**config.mk**
```make
export PLATFORM = asap7
export DESIGN_NAME = pwm_meas
export DESIGN_NICKNAME = d
export VERILOG_FILES = /design/src/rtl/pwm_pkg.sv /design/src/rtl/sync_edge_det.sv /design/src/rtl/pwm_meas.sv
export SDC_FILE = /design/constraint.sdc
export NUM_CORES = 1
export LEC_CHECK = 0
export BUFFER_PORTS_ARGS = -buffer_cell BUFx2_ASAP7_75t_R
export CAP_MARGIN = 30
export CORE_ASPECT_RATIO = 0.75
export CORE_UTILIZATION = 40
export CORNER = WC
export DETAILED_ROUTE_END_ITERATION = 12
export PLACE_DENSITY_LB_ADDON = 0.15
export SLEW_MARGIN = 20
export SYNTH_ARGS = -nofsm -noshare
export SYNTH_HDL_FRONTEND = slang
export SYNTH_SLANG_ARGS = --single-unit
```
**constraint.sdc**
```tcl
# times in ps, capacitances in fF
create_clock -name clk -period 490 [get_ports clk]
set_input_delay 49 -clock clk [delete_from_list [all_inputs] [get_ports clk]]
set_output_delay 49 -clock clk [all_outputs]
set_load 5 [all_outputs]
```
**src/rtl/pwm_pkg.sv**
```systemverilog
// Shared PWM constants and the measurement state type, common to pwm_gen and pwm_meas.
package pwm_pkg;

  localparam int unsigned PWM_PERIOD = 1024;
  localparam int unsigned PWM_DUTY_W = 10;
  localparam int unsigned PWM_CNT_W  = 11;

  typedef enum logic [1:0] {
    IDLE,
    IDLE_HI,
    HIGH,
    LOW
  } meas_state_e;

endpackage

```
**src/rtl/sync_edge_det.sv**
```systemverilog
// Two-flop synchronizer for an asynchronous level input, with registered
// previous level and single-cycle rise/fall pulses.
module sync_edge_det (
  input  logic clk,
  input  logic rst,
  input  logic din,
  output logic rise,
  output logic fall
);

  logic       s1;
  logic       s2;
  logic       prev;
  logic [2:0] fill;

  // Synchronize din and keep the previous synchronized level; fill tracks
  // how many of s1/s2/prev hold real samples since reset.
  always_ff @(posedge clk) begin
    if (rst) begin
      s1   <= 1'b0;
      s2   <= 1'b0;
      prev <= 1'b0;
      fill <= '0;
    end else begin
      s1   <= din;
      s2   <= s1;
      prev <= s2;
      fill <= {fill[1:0], 1'b1};
    end
  end

  // Edges are qualified until prev holds a real sample, so a line that is
  // already high out of reset does not produce a false rise.
  assign rise = fill[2] & s2 & ~prev;
  assign fall = fill[2] & ~s2 & prev;

endmodule

```
**src/rtl/pwm_meas.sv**
```systemverilog
// PWM measurement: counts high time and rising-edge-to-rising-edge period of
// an incoming PWM waveform, recovers the duty word, and flags bad periods and
// stuck lines.
module pwm_meas
  import pwm_pkg::*;
#(
  parameter int unsigned CNT_W      = PWM_CNT_W,
  parameter int unsigned DUTY_W     = PWM_DUTY_W,
  parameter int unsigned NOM_PERIOD = PWM_PERIOD,
  parameter int unsigned TIMEOUT    = 2047
) (
  input  logic              clk,
  input  logic              rst,
  input  logic              pwm_in,
  output logic [DUTY_W-1:0] duty_out,
  output logic [CNT_W-1:0]  high_cnt,
  output logic [CNT_W-1:0]  period_cnt,
  output logic              meas_vld,
  output logic              period_err,
  output logic              stuck_hi,
  output logic              stuck_lo
);

  localparam logic [CNT_W-1:0] CNT_ONE = CNT_W'(1);
  localparam logic [CNT_W-1:0] CNT_TO  = CNT_W'(TIMEOUT);
  localparam logic [CNT_W-1:0] CNT_NOM = CNT_W'(NOM_PERIOD);

  meas_state_e      state;
  logic             rise;
  logic             fall;
  logic [CNT_W-1:0] hcnt;
  logic [CNT_W-1:0] pcnt;
  logic [CNT_W-1:0] lcnt;
  logic [CNT_W-1:0] h_lat;
  logic [CNT_W-1:0] hcnt_nx;
  logic [CNT_W-1:0] pcnt_nx;
  logic [CNT_W-1:0] lcnt_nx;

  function automatic logic [CNT_W-1:0] sat_inc(input logic [CNT_W-1:0] v);
    return (v == '1) ? v : v + CNT_ONE;
  endfunction

  sync_edge_det u_sync (
    .clk  (clk),
    .rst  (rst),
    .din  (pwm_in),
    .rise (rise),
    .fall (fall)
  );

  // Saturating next-count values for the high, period and low-run counters.
  always_comb begin
    hcnt_nx = sat_inc(hcnt);
    pcnt_nx = sat_inc(pcnt);
    lcnt_nx = sat_inc(lcnt);
  end

  // Measurement FSM: counts phases, publishes results on each complete
  // period and detects stuck-high / stuck-low lines.
  always_ff @(posedge clk) begin
    if (rst) begin
      state      <= IDLE;
      hcnt       <= '0;
      pcnt       <= '0;
      lcnt       <= '0;
      h_lat      <= '0;
      duty_out   <= '0;
      high_cnt   <= '0;
      period_cnt <= '0;
      meas_vld   <= 1'b0;
      period_err <= 1'b0;
      stuck_hi   <= 1'b0;
      stuck_lo   <= 1'b0;
    end else begin
      meas_vld <= 1'b0;
      case (state)
        IDLE: begin
          if (rise) begin
            stuck_lo <= 1'b0;
            hcnt     <= CNT_ONE;
            pcnt     <= CNT_ONE;
            state    <= HIGH;
          end
        end
        IDLE_HI: begin
          if (fall) begin
            stuck_hi <= 1'b0;
            state    <= IDLE;
          end
        end
        HIGH: begin
          pcnt <= pcnt_nx;
          if (fall) begin
            h_lat <= hcnt;
            lcnt  <= CNT_ONE;
            state <= LOW;
          end else begin
            hcnt <= hcnt_nx;
            if (hcnt_nx >= CNT_TO) begin
              stuck_hi <= 1'b1;
              state    <= IDLE_HI;
            end
          end
        end
        LOW: begin
          if (rise) begin
            high_cnt   <= h_lat;
            period_cnt <= pcnt;
            duty_out   <= DUTY_W'(h_lat - CNT_ONE);
            meas_vld   <= 1'b1;
            if (pcnt != CNT_NOM) begin
              period_err <= 1'b1;
            end
            hcnt  <= CNT_ONE;
            pcnt  <= CNT_ONE;
            state <= HIGH;
          end else begin
            pcnt <= pcnt_nx;
            lcnt <= lcnt_nx;
            if (lcnt_nx >= CNT_TO) begin
              stuck_lo <= 1'b1;
              state    <= IDLE;
            end
          end
        end
        default: state <= IDLE;
      endcase
    end
  end

endmodule
```
Word-level counts from Yosys, hierarchy flattened:

Index checks and enable logic that the tools add are counted.

* multiplexer cells: 28
* eq/ne operators: 17
* add/subtract/negate cells: 4
* bitwise gates (word level): 7
* $lt $le $gt $ge: 2
* reductions and logical operators: 17

Operator list (number)
* 11-bit two-way mux: 8
* 11-bit case mux with 2 select lines: 2
* 11-bit by 1-bit adder with 11-bit output (second input constant): 3
* 11-bit equality test (second input constant): 3
* 11-bit case mux with 3 select lines: 1
* 11-bit greater-or-equal comparator (second input constant): 2
* 2-bit != test (second input constant): 7
* 2-bit two-way mux: 6
* 4-bit AND reduction: 3
* 11-bit != test (second input constant): 1
* 10-bit by 1-bit subtractor with 10-bit output (second input constant): 1
* 3-bit AND reduction: 3
* 1-bit two-way mux: 8
* 2-bit case mux with 4 select lines: 1
* 2-bit nonzero test: 4
* 3-bit != test (second input constant): 2
* 2-bit AND reduction: 3
* 1-bit AND: 4
* 2-bit equality test (second input constant): 2
* 1-bit case mux with 2 select lines: 2
* 2-bit OR reduction: 2
* 1-bit inverter: 3
* 3-bit nonzero test: 1
* 2-bit by 1-bit equality test with 1-bit output (second input constant): 1
* 2 further kinds: 2

* word-level logic and storage cells: 92
* flip-flop bits (word level): 88

Longest topological paths before layout:

Gate-level depths: netlist of run 1.

* depth in word-level cells: 6
* mapped depth: 8
* depth with buffers taken out: 6

Cells and area by module:

Synthesis of run 1 repeated with hierarchy kept, for this count alone.

* cell total of the unflattened synthesis: 569
* area total of the unflattened synthesis: 68.439 um^2

Modules (own cells, without submodules)
* pwm_meas: times used 1, seq. area each 23.911 um^2, area each 65.800 um^2, cells an instance 552
* sync_edge_det: times used 1, seq. area each 1.750 um^2, area each 2.639 um^2, cells an instance 17

Worst setup path before layout of run 1:

OpenSTA, ideal clock, no wires.

* kind: register -> register
* start: register lcnt[3]
* end: register lcnt[8]
* data required time: 460.9 ps
* data arrival time: 467.1 ps
* library setup time: 29.1 ps
* stages on the path, launching flop included: 7
* path buffers: 0
* setup slack: -6.3 ps
* period minus slack after synthesis: 496.3 ps
* path through: DFFHQNx1 -> OR5x2 -> OR5x1 -> OR3x2 -> NAND2x1 -> AO21x1 -> AND3x2

* word-level cells in the longest chain between the ends: 4
* elaborated cells on any way between the ends: 5

Ends and longest elaborated chain
* start, declared: RTL line pwm_meas.sv:33 `logic [CNT_W-1:0] lcnt;`
* start signal, assigned: RTL line pwm_meas.sv:119 `lcnt <= lcnt_nx;`
* 11-bit by 1-bit adder with 11-bit output or 11-bit equality test (tied branches): RTL line pwm_meas.sv:40 `return (v == '1) ? v : v + CNT_ONE;`
* 11-bit two-way mux (*): RTL line pwm_meas.sv:40
* 11-bit two-way mux (*): RTL line pwm_meas.sv:106 `if (rise) begin`
* 11-bit case mux with 2 select lines (*): RTL line pwm_meas.sv:76 `case (state)`

Every way passes the cells marked *; elsewhere a longest branch is shown, timed or not. The select of a mux whose other input is x is not followed.
A chain may end at the register's enable or synchronous reset.

Worst setup path after layout of run 1:

* start: register lcnt[0]
* end: register lcnt[8]

Same word-level chain as after synthesis.

==> results.txt, run 1 <==
worst path cell trace - OR5x2 -> OR5x1 -> OR3x2 -> NAND2x1 -> AO21x1 -> AND3x2
filler instances - 854
Post-DRT Antenna Nets - 0
CP peak stage delay - 110 ps
Sink Count - 88
post-cts resize count - 0
H-tree levels - 3
CTS Buffer Depth - 2
row count - 41
VDD IR max - 1.42 mV
Hold Slack - 21.5 ps
register area share after synthesis - 0.386
initial core utilization - 0.405
post-route minimum period - 470 ps
DIE WIDTH - 16.9 um
Core ar. - 164 um^2
Worst Path Max Fanout - 8
gpl congestion - 0.548
Area Growth Syn to Fin - 7.27%
IO Count - 39
#FFs+latches synth - 88
Buf+Inv Stages, Crit Path - 0
Startpoint Class - register
clk root buf - BUFx4
post-route setup TNS - 0 ps
Final Hold Viols - 0
share of cells above drive strength 1 - 0.351
MaxCap Viol Count - 0
CP Capture Type - register
data required time at the worst endpoint - 569 ps
Ant. Diodes - 0
GR Overflow Total - 0
commonest non-fill, non-tap cell in the layout - DFFHQNx1
Post-Route WL - 1.18 mm
Slew @ Worst Pin - 176 ps
drt wl/cell - 1.81 um
clock share of power - 0.393
total power - 290 uW
Synth Warn # - 1
Int Pwr - 220 uW
DR vias/cell - 6.80
switching share of power - 0.238
leading cell types in the layout, fill and taps excluded - 88 x DFFHQNx1, 79 x BUFx2, 73 x INVx1
die area - 223 um^2
Mapped Nets - 554
Max Clock Freq - 2130 MHz
Num CTS Buffers - 9
outcome - finished clean
CTS tree - done
Post-CTS Hold Buffers - 3
residual DRC count - 0
Worst Hold Class - in -> reg
Crit path max-delay family - simple AND/OR/NAND/NOR gates
Final setup viols - 0
switching pwr - 69.2 uW
largest net degree at the start of global routing - 41
critical setup path kind - reg -> reg
post-synth cell types - 34
max_slew headroom - 0.450
number of global-route vias before repair - 4232
router iterations before antenna repair - 4
final worst-path cycle share - 0.959
post-synth design cell area - 66.6 um^2
Clock Skew - 8.58 ps
Net count, final - 567
insertion delay to the later sink of the worst-skew pair - 99 ps
WP data arrival - 549 ps
Synth Area per Inst - 0.121 um^2
clock slew at reported path FFs - 44 ps
Max Slew Vio Count - 0
Util after Layout - 0.434
Tot GR Track Use - 0.0670
PortBufs - 38
Setup Fix Bufs, Post-CTS - 0
Combinational Power Share - 0.030
vias - 4424
RSZ-0062 raised after global routing - no
LEAKAGE - 0.987 uW
Iter 0 DRT Violations - 90
pwr dens - 4060 mW/mm^2
post-DP HPWL - 863 um
Die Span Y - 13.2 um
Syn Inst Count - 551
CP max stage cell - DFFHQNx1
first-pass GRT wire length - 1.95 mm
Seq pwr share - 0.577
## per-stage QoR
stage                     instance area [um^2]  setup WS [ps]  std cells
after global placement                    69.0           34.0        632
final                                     71.4           20.1        651
after detailed placement                  69.0           27.7        632
after floorplan                           66.6           5.09        551
after CTS                                 71.4           19.4        651
after global routing                      71.4           7.92        651
## kinds of logic (layout without fill, tap and decap cells)
family | Yosys count | in the layout | synth area share
xor gates and xnor gates | 9 | 9 | 0.0217
AOI/OAI and AO/OA | 138 | 138 | 0.229
and+or+nand+nor | 163 | 163 | 0.228
buffers and inverters | 153 | 171 | 0.136
DFF | 88 | 88 | 0.386
## power groups by stage
stage	sequential, uW	combinational, uW	clock, uW
floorplan	175	7.22	0
global placement	175	8.39	0
detailed placement	175	8.41	0
CTS	167	8.74	117
global route	167	9.17	122
finish	167	8.64	114
## flip-flops by register name (all words and copies together), names as in the netlist, 2 cells and up
name,count
lcnt,11
hcnt,11
state,2
duty_out,10
u_sync.fill,3
high_cnt,11
h_lat,11
pcnt,11
period_cnt,11
## cell usage after synthesis
cell type | number | area (um^2)
AO221x1 | 3 | 0.437
OAI22x1 | 2 | 0.292
OAI21x1 | 8 | 0.933
AND5x1 | 1 | 0.117
AND3x1 | 8 | 0.700
AO21x1 | 35 | 3.06
AOI21x1 | 18 | 2.10
AND4x1 | 5 | 0.510
XNOR2x2 | 8 | 1.28
BUFx2 | 78 | 5.69
OR3x2 | 1 | 0.102
OR4x1 | 9 | 0.919
OR3x1 | 29 | 2.54
AND2x4 | 1 | 0.146
OR2x4 | 1 | 0.117
AOI211x1 | 4 | 0.700
NAND3x1 | 1 | 0.160
OR5x1 | 7 | 0.816
NOR3x1 | 1 | 0.160
AND2x2 | 13 | 1.14
AND4x2 | 1 | 0.117
OA21x2 | 17 | 1.74
AO22x1 | 4 | 0.525
INVx1 | 74 | 3.24
OA211x2 | 47 | 5.48
NOR2x1 | 19 | 1.66
OR5x2 | 1 | 0.131
AND3x4 | 1 | 0.204
OR2x2 | 9 | 0.787
NAND2x1 | 54 | 4.72
XOR2x2 | 1 | 0.160
AND3x2 | 1 | 0.102
DFFHQNx1 | 88 | 25.7
BUFx4f | 1 | 0.117
## worst min-delay path, cell delays in order
cell	delay, ps
BUFx2	19
BUFx2	52
AOI21x1	23
## metal layers
metal	part of all wire	global-route usage	vias to the layer above	wire length (um)
M7	0	0	-	0
M6	0	0	0	0
M1	-	-	1829	-
M2	0.46	0.163	2387	543
M3	0.45	0.123	174	530
M4	0.067	0.0242	34	79
M5	0.023	0.0194	0	27
## area by class of cell
class / instances / area, um^2 / share of cell area
clock buffer: 11 / 1.47 / 0.0206
clock inverter: 5 / 0.714 / 0.0100
inverter: 74 / 3.25 / 0.0455
multi-input combinational: 310 / 31.9 / 0.446
sequential: 88 / 25.7 / 0.359
tap: 82 / 2.39 / 0.0335
timing repair buffer: 81 / 6.05 / 0.0847
## worst paths after layout
path               endpoint  slack, ps      startpoint  cells after the start
max                 lcnt[8]         20         lcnt[0]                      6
min                 pcnt[5]         21             rst                      3
max reg2reg         lcnt[8]         20         lcnt[0]                      6
min reg2reg  u_sync.fill[1]         72  u_sync.fill[0]                      1
(Power assumes the default switching activity.)
==> run 2: changes to the inputs <==
PLACE_DENSITY_LB_ADDON = 0.05   (was 0.15)
==> run 2 against run 1 <==
Sequential power is essentially flat; cell count grew 0.31%; sequential share of layout area shrank 0.32 points; hold slack gained 4.7 ps; largest cell class unchanged; first-iteration DRC count grew 38%; critical path depth is the same; critical endpoint is now stuck_hi.
==> results.txt, run 2 (synthesized netlist as in run 1, its figures left out) <==
number of global-route vias before repair - 3928 (was 4232)
filler instances - 820 (was 854)
Die Span Y - 13.2 um (unchanged)
critical setup path kind - reg -> reg (unchanged)
insertion delay to the later sink of the worst-skew pair - 96 ps (was 99 ps)
data required time at the worst endpoint - 559 ps (was 569 ps)
Post-DRT Antenna Nets - 0 (unchanged)
Num CTS Buffers - 9 (unchanged)
row count - 41 (unchanged)
Slew @ Worst Pin - 226 ps (was 176 ps)
Util after Layout - 0.438 (was 0.434)
die area - 223 um^2 (unchanged)
VDD IR max - 1.48 mV (was 1.42 mV)
GR Overflow Total - 0 (unchanged)
Worst Path Max Fanout - 5 (was 8)
Iter 0 DRT Violations - 124 (was 90)
post-route minimum period - 461 ps (was 470 ps)
Sink Count - 88 (unchanged)
Net count, final - 569 (was 567)
dpl cells - 633 (was 632)
register area - 25.7 um^2 (unchanged)
IO Count - 39 (unchanged)
Final setup viols - 0 (unchanged)
residual DRC count - 0 (unchanged)
Post-Route WL - 1.22 mm (was 1.18 mm)
Clock Skew - 6.25 ps (was 8.58 ps)
H-tree levels - 3 (unchanged)
LEAKAGE - 1.01 uW (was 0.987 uW)
Tot GR Track Use - 0.0680 (was 0.0670)
Setup Fix Bufs, Post-CTS - 0 (unchanged)
total power - 313 uW (was 290 uW)
Finished Layout Cells - 653 (was 651)
initial core utilization - 0.405 (unchanged)
WP data arrival - 530 ps (was 549 ps)
CP Capture Type - register (unchanged)
Max Clock Freq - 2170 MHz (was 2130 MHz)
outcome - finished clean (unchanged)
router iterations before antenna repair - 3 (was 4)
drt wl/cell - 1.87 um (was 1.81 um)
Ant. Diodes - 0 (unchanged)
largest net degree at the start of global routing - 38 (was 41)
post-DP HPWL - 888 um (was 863 um)
Area Growth Syn to Fin - 8.24% (was 7.27%)
Worst Hold Class - in -> reg (unchanged)
area of the multi-input gates - 31.9 um^2 (unchanged)
DIE WIDTH - 16.9 um (unchanged)
final worst-path cycle share - 0.941 (was 0.959)
MaxCap Viol Count - 0 (unchanged)
clock slew at reported path FFs - 41 ps (was 44 ps)
worst path cell trace - OR4x1 -> OR3x1 -> OA21x2 -> OR5x1 -> OR3x1 -> AOI21x1 (was OR5x2 -> OR5x1 -> OR3x2 -> NAND2x1 -> AO21x1 -> AND3x2)
CTS tree - done (unchanged)
CP peak stage delay - 105 ps (was 110 ps)
share of cells above drive strength 1 - 0.354 (was 0.351)
RSZ-0062 raised after global routing - no (unchanged)
post-cts resize count - 0 (unchanged)
Core ar. - 164 um^2 (unchanged)
PortBufs - 38 (unchanged)
Max Slew Vio Count - 0 (unchanged)
max_slew headroom - 0.292 (was 0.450)
vias - 4455 (was 4424)
commonest non-fill, non-tap cell in the layout - DFFHQNx1 (unchanged)
worst reg2reg setup slack - 29 ps (was 20 ps)
Final Hold Viols - 0 (unchanged)
clk root buf - BUFx4 (unchanged)
pwr dens - 4350 mW/mm^2 (was 4060 mW/mm^2)
CP dominant cell by count - OR3x1
DR vias/cell - 6.82 (was 6.80)
leading cell types in the layout, fill and taps excluded - 88 x DFFHQNx1, 79 x BUFx2, 73 x INVx1 (unchanged)
post-route setup TNS - 0 ps (unchanged)
gpl congestion - 0.524 (was 0.548)
Startpoint Class - register (unchanged)
CTS Buffer Depth - 2 (unchanged)
first-pass GRT wire length - 1.95 mm (about the same)
CP max stage cell - DFFHQNx1 (unchanged)
run 2: per-layer routing:
metal  track usage  wire length, um  up-vias  share of wire
M1               -                -     1833              -
M2           0.186              604     2427           0.50
M3           0.109              509      165           0.42
M4          0.0290               81       30          0.067
M5          0.0140               22        0          0.018
M6               0                0        0              0
M7               0                0        -              0
run 2: area by class of cell:
cell class,count,share of cell area
multi-input cells,310,0.442
flip-flops and latches,88,0.356
repair buffers,83,0.0878
inverters,74,0.0451
clock buffers,15,0.0344
well taps,82,0.0332
clock inverters,1,0.00101
run 2: worst paths after layout:
path / startpoint / endpoint / cells after the start
worst min register to register: u_sync.fill[1] / u_sync.fill[2] / 1
worst max-delay path: hcnt[7] / stuck_hi / 6
worst max register to register: hcnt[7] / stuck_hi / 6
worst min-delay path: rst / period_err / 4
run 2: per-stage QoR:
stage | hold WS, ps | instance area, um^2 | setup WS (ps)
after floorplan | 58.6 | 66.6 | 5.09
after global routing | 19.5 | 72.0 | 17.4
after global placement | 72.3 | 69.2 | 32.8
after CTS | 0.399 | 71.9 | 30.7
after detailed placement | 72.7 | 69.2 | 32.3
final | 26.2 | 72.0 | 28.8
run 2: timing repair:
item                                    4_1_cts  5_1_grt
hold buffers                                  2        2
endpoints found under the setup margin        0        0
endpoints found under the hold margin         2        2
run 2: worst max-delay path, delay by kind of cell, from the launching register on:
family             cells  cell delay (ps)
AOI/OAI and AO/OA      2               60
DFF                    1              105
and+or+nand+nor        4              268
run 2: report_power, final:
group          switching (uW)  internal [uW]  total, uW
clock                    56.6           80.0        137
combinational            5.37           2.62       8.73
sequential              0.442            167        168
==> run 3: changes to the inputs <==
CORE_UTILIZATION = 25   (was 40)
==> run 3 against run 2 <==
Total power is 5.7% lower; final area is essentially flat; worst setup slack got worse by 9.4 ps; critical path depth did not move; sequential share of layout area about the same; critical path type unchanged.
==> results.txt, run 3 (synthesized netlist as in run 1, its figures left out) <==
insertion delay to the later sink of the worst-skew pair - 96 ps (about the same)
Max Clock Freq - 2120 MHz (was 2170 MHz)
Tot GR Track Use - 0.0524 (was 0.0680)
CP Capture Type - register (unchanged)
PnR worst setup slack - 19.4 ps (was 28.8 ps)
Setup Fix Bufs, Post-CTS - 0 (unchanged)
share of cells above drive strength 1 - 0.351 (was 0.354)
Post-Route WL - 1.41 mm (was 1.22 mm)
RSZ-0062 raised after global routing - no (unchanged)
post-route minimum period - 471 ps (was 461 ps)
Clock Skew - 7.41 ps (was 6.25 ps)
dpl cells - 655 (was 633)
leading cell types in the layout, fill and taps excluded - 88 x DFFHQNx1, 79 x BUFx2, 73 x INVx1 (unchanged)
post-DP HPWL - 1.03 mm (was 888 um)
vias - 4479 (was 4455)
Post-DRT Antenna Nets - 0 (unchanged)
switching pwr - 62.1 uW (was 62.4 uW)
Seq pwr share - 0.568 (was 0.535)
outcome - finished clean (unchanged)
PortBufs - 38 (unchanged)
switching share of power - 0.210 (was 0.199)
Area Growth Syn to Fin - 8.17% (was 8.24%)
IO Count - 39 (unchanged)
Hold Slack - 26.1 ps (was 26.2 ps)
largest net degree at the start of global routing - 35 (was 38)
M4 wire len - 62 um (was 81 um)
Slew @ Worst Pin - 181 ps (was 226 ps)
number of global-route vias before repair - 4162 (was 3928)
register area - 25.7 um^2 (unchanged)
die area - 336 um^2 (was 223 um^2)
Worst Hold Class - in -> reg (unchanged)
Net count, final - 568 (was 569)
H-tree levels - 3 (unchanged)
Ant. Diodes - 0 (unchanged)
DIE WIDTH - 20.8 um (was 16.9 um)
router iterations before antenna repair - 3 (unchanged)
Final setup viols - 0 (unchanged)
MaxCap Viol Count - 0 (unchanged)
commonest non-fill, non-tap cell in the layout - DFFHQNx1 (unchanged)
CTS tree - done (unchanged)
critical setup path kind - reg -> reg (unchanged)
Iter 0 DRT Violations - 100 (was 124)
data required time at the worst endpoint - 559 ps (about the same)
clk root buf - BUFx4 (unchanged)
Worst Path Max Fanout - 5 (unchanged)
post-route setup TNS - 0 ps (unchanged)
total power - 295 uW (was 313 uW)
worst hold stages - 3 (was 4)
gpl congestion - 0.554 (was 0.524)
Die Span Y - 16.1 um (was 13.2 um)
final worst-path cycle share - 0.960 (was 0.941)
LEAKAGE - 0.991 uW (was 1.01 uW)
Final Hold Viols - 0 (unchanged)
VDD IR max - 1.52 mV (was 1.48 mV)
drt wl/cell - 2.10 um (was 1.87 um)
Num CTS Buffers - 9 (unchanged)
wl on M2 - 702 um (was 604 um)
M3 wire len - 616 um (was 509 um)
pwr dens - 4100 mW/mm^2 (was 4350 mW/mm^2)
row count - 52 (was 41)
Combinational Power Share - 0.030 (was 0.028)
pre-CTS setup slack - 34.4 ps (was 32.3 ps)
Int Pwr - 232 uW (was 250 uW)
first-pass GRT wire length - 2.21 mm (was 1.95 mm)
R2R cell count - 6 (unchanged)
WP data arrival - 540 ps (was 530 ps)
DR vias/cell - 6.66 (was 6.82)
clock slew at reported path FFs - 41 ps (about the same)
initial core utilization - 0.252 (was 0.405)
Core ar. - 264 um^2 (was 164 um^2)
filler instances - 1244 (was 820)
Startpoint Class - register (unchanged)
max_slew headroom - 0.434 (was 0.292)
Sink Count - 88 (unchanged)
residual DRC count - 0 (unchanged)
Max Slew Vio Count - 0 (unchanged)
post-cts resize count - 0 (unchanged)
CTS Buffer Depth - 2 (unchanged)
area of the multi-input gates - 31.9 um^2 (unchanged)
GR Overflow Total - 0 (unchanged)
clock share of power - 0.402 (was 0.437)
Finished Layout Cells - 673 (was 653)
[run 3: worst max-delay path, cell delays in order (launching register included)]
cell	delay, ps
DFFHQNx1	107
OR4x1	70
OR3x1	66
OA21x2	41
OR5x1	80
OR3x1	57
AOI21x1	19
[run 3: area by class of cell]
class,instances,share of cell area
inverters,74,0.0452
repair buffers,82,0.0851
flip-flops and latches,88,0.356
clock buffers,15,0.0288
well taps,104,0.0421
multi-input cells,310,0.442
[run 3: per-layer routing]
layer / GRT usage / up-vias / share of wire
M7: 0 / - / 0
M1: - / 1830 / -
M4: 0.0172 / 35 / 0.044
M5: 0.0147 / 0 / 0.023
M3: 0.0910 / 118 / 0.44
M2: 0.134 / 2496 / 0.50
M6: 0 / 0 / 0
[run 3: worst paths after layout]
path | slack, ps | startpoint | endpoint
setup / recovery | 19 | hcnt[7] | stuck_hi
hold / removal | 26 | rst | u_sync.fill[0]
setup reg to reg | 19 | hcnt[7] | stuck_hi
hold reg to reg | 68 | u_sync.fill[1] | u_sync.fill[2]
[run 3: timing repair]
item / CTS / global route
endpoints found under the setup margin: 0 / 0
hold buffers: 3 / 0
hold endpoints to repair: 2 / 0
[run 3: power by group through the flow]
stage / Clock, uW / Sequential, uW / Combinational (uW)
2_1_floorplan: 0 / 175 / 7.22
3_3_place_gp: 0 / 175 / 8.78
3_5_place_dp: 0 / 175 / 8.68
4_1_cts: 123 / 168 / 9.02
5_1_grt: 128 / 167 / 9.44
6_report: 119 / 168 / 8.81
[run 3: through the flow]
stage / util / instance area [um^2]
floorplan: - / 66.6
global placement: 0.264 / 69.7
detailed placement: 0.264 / 69.7
CTS: 0.273 / 72.0
global route: 0.273 / 72.0
finish: 0.273 / 72.0
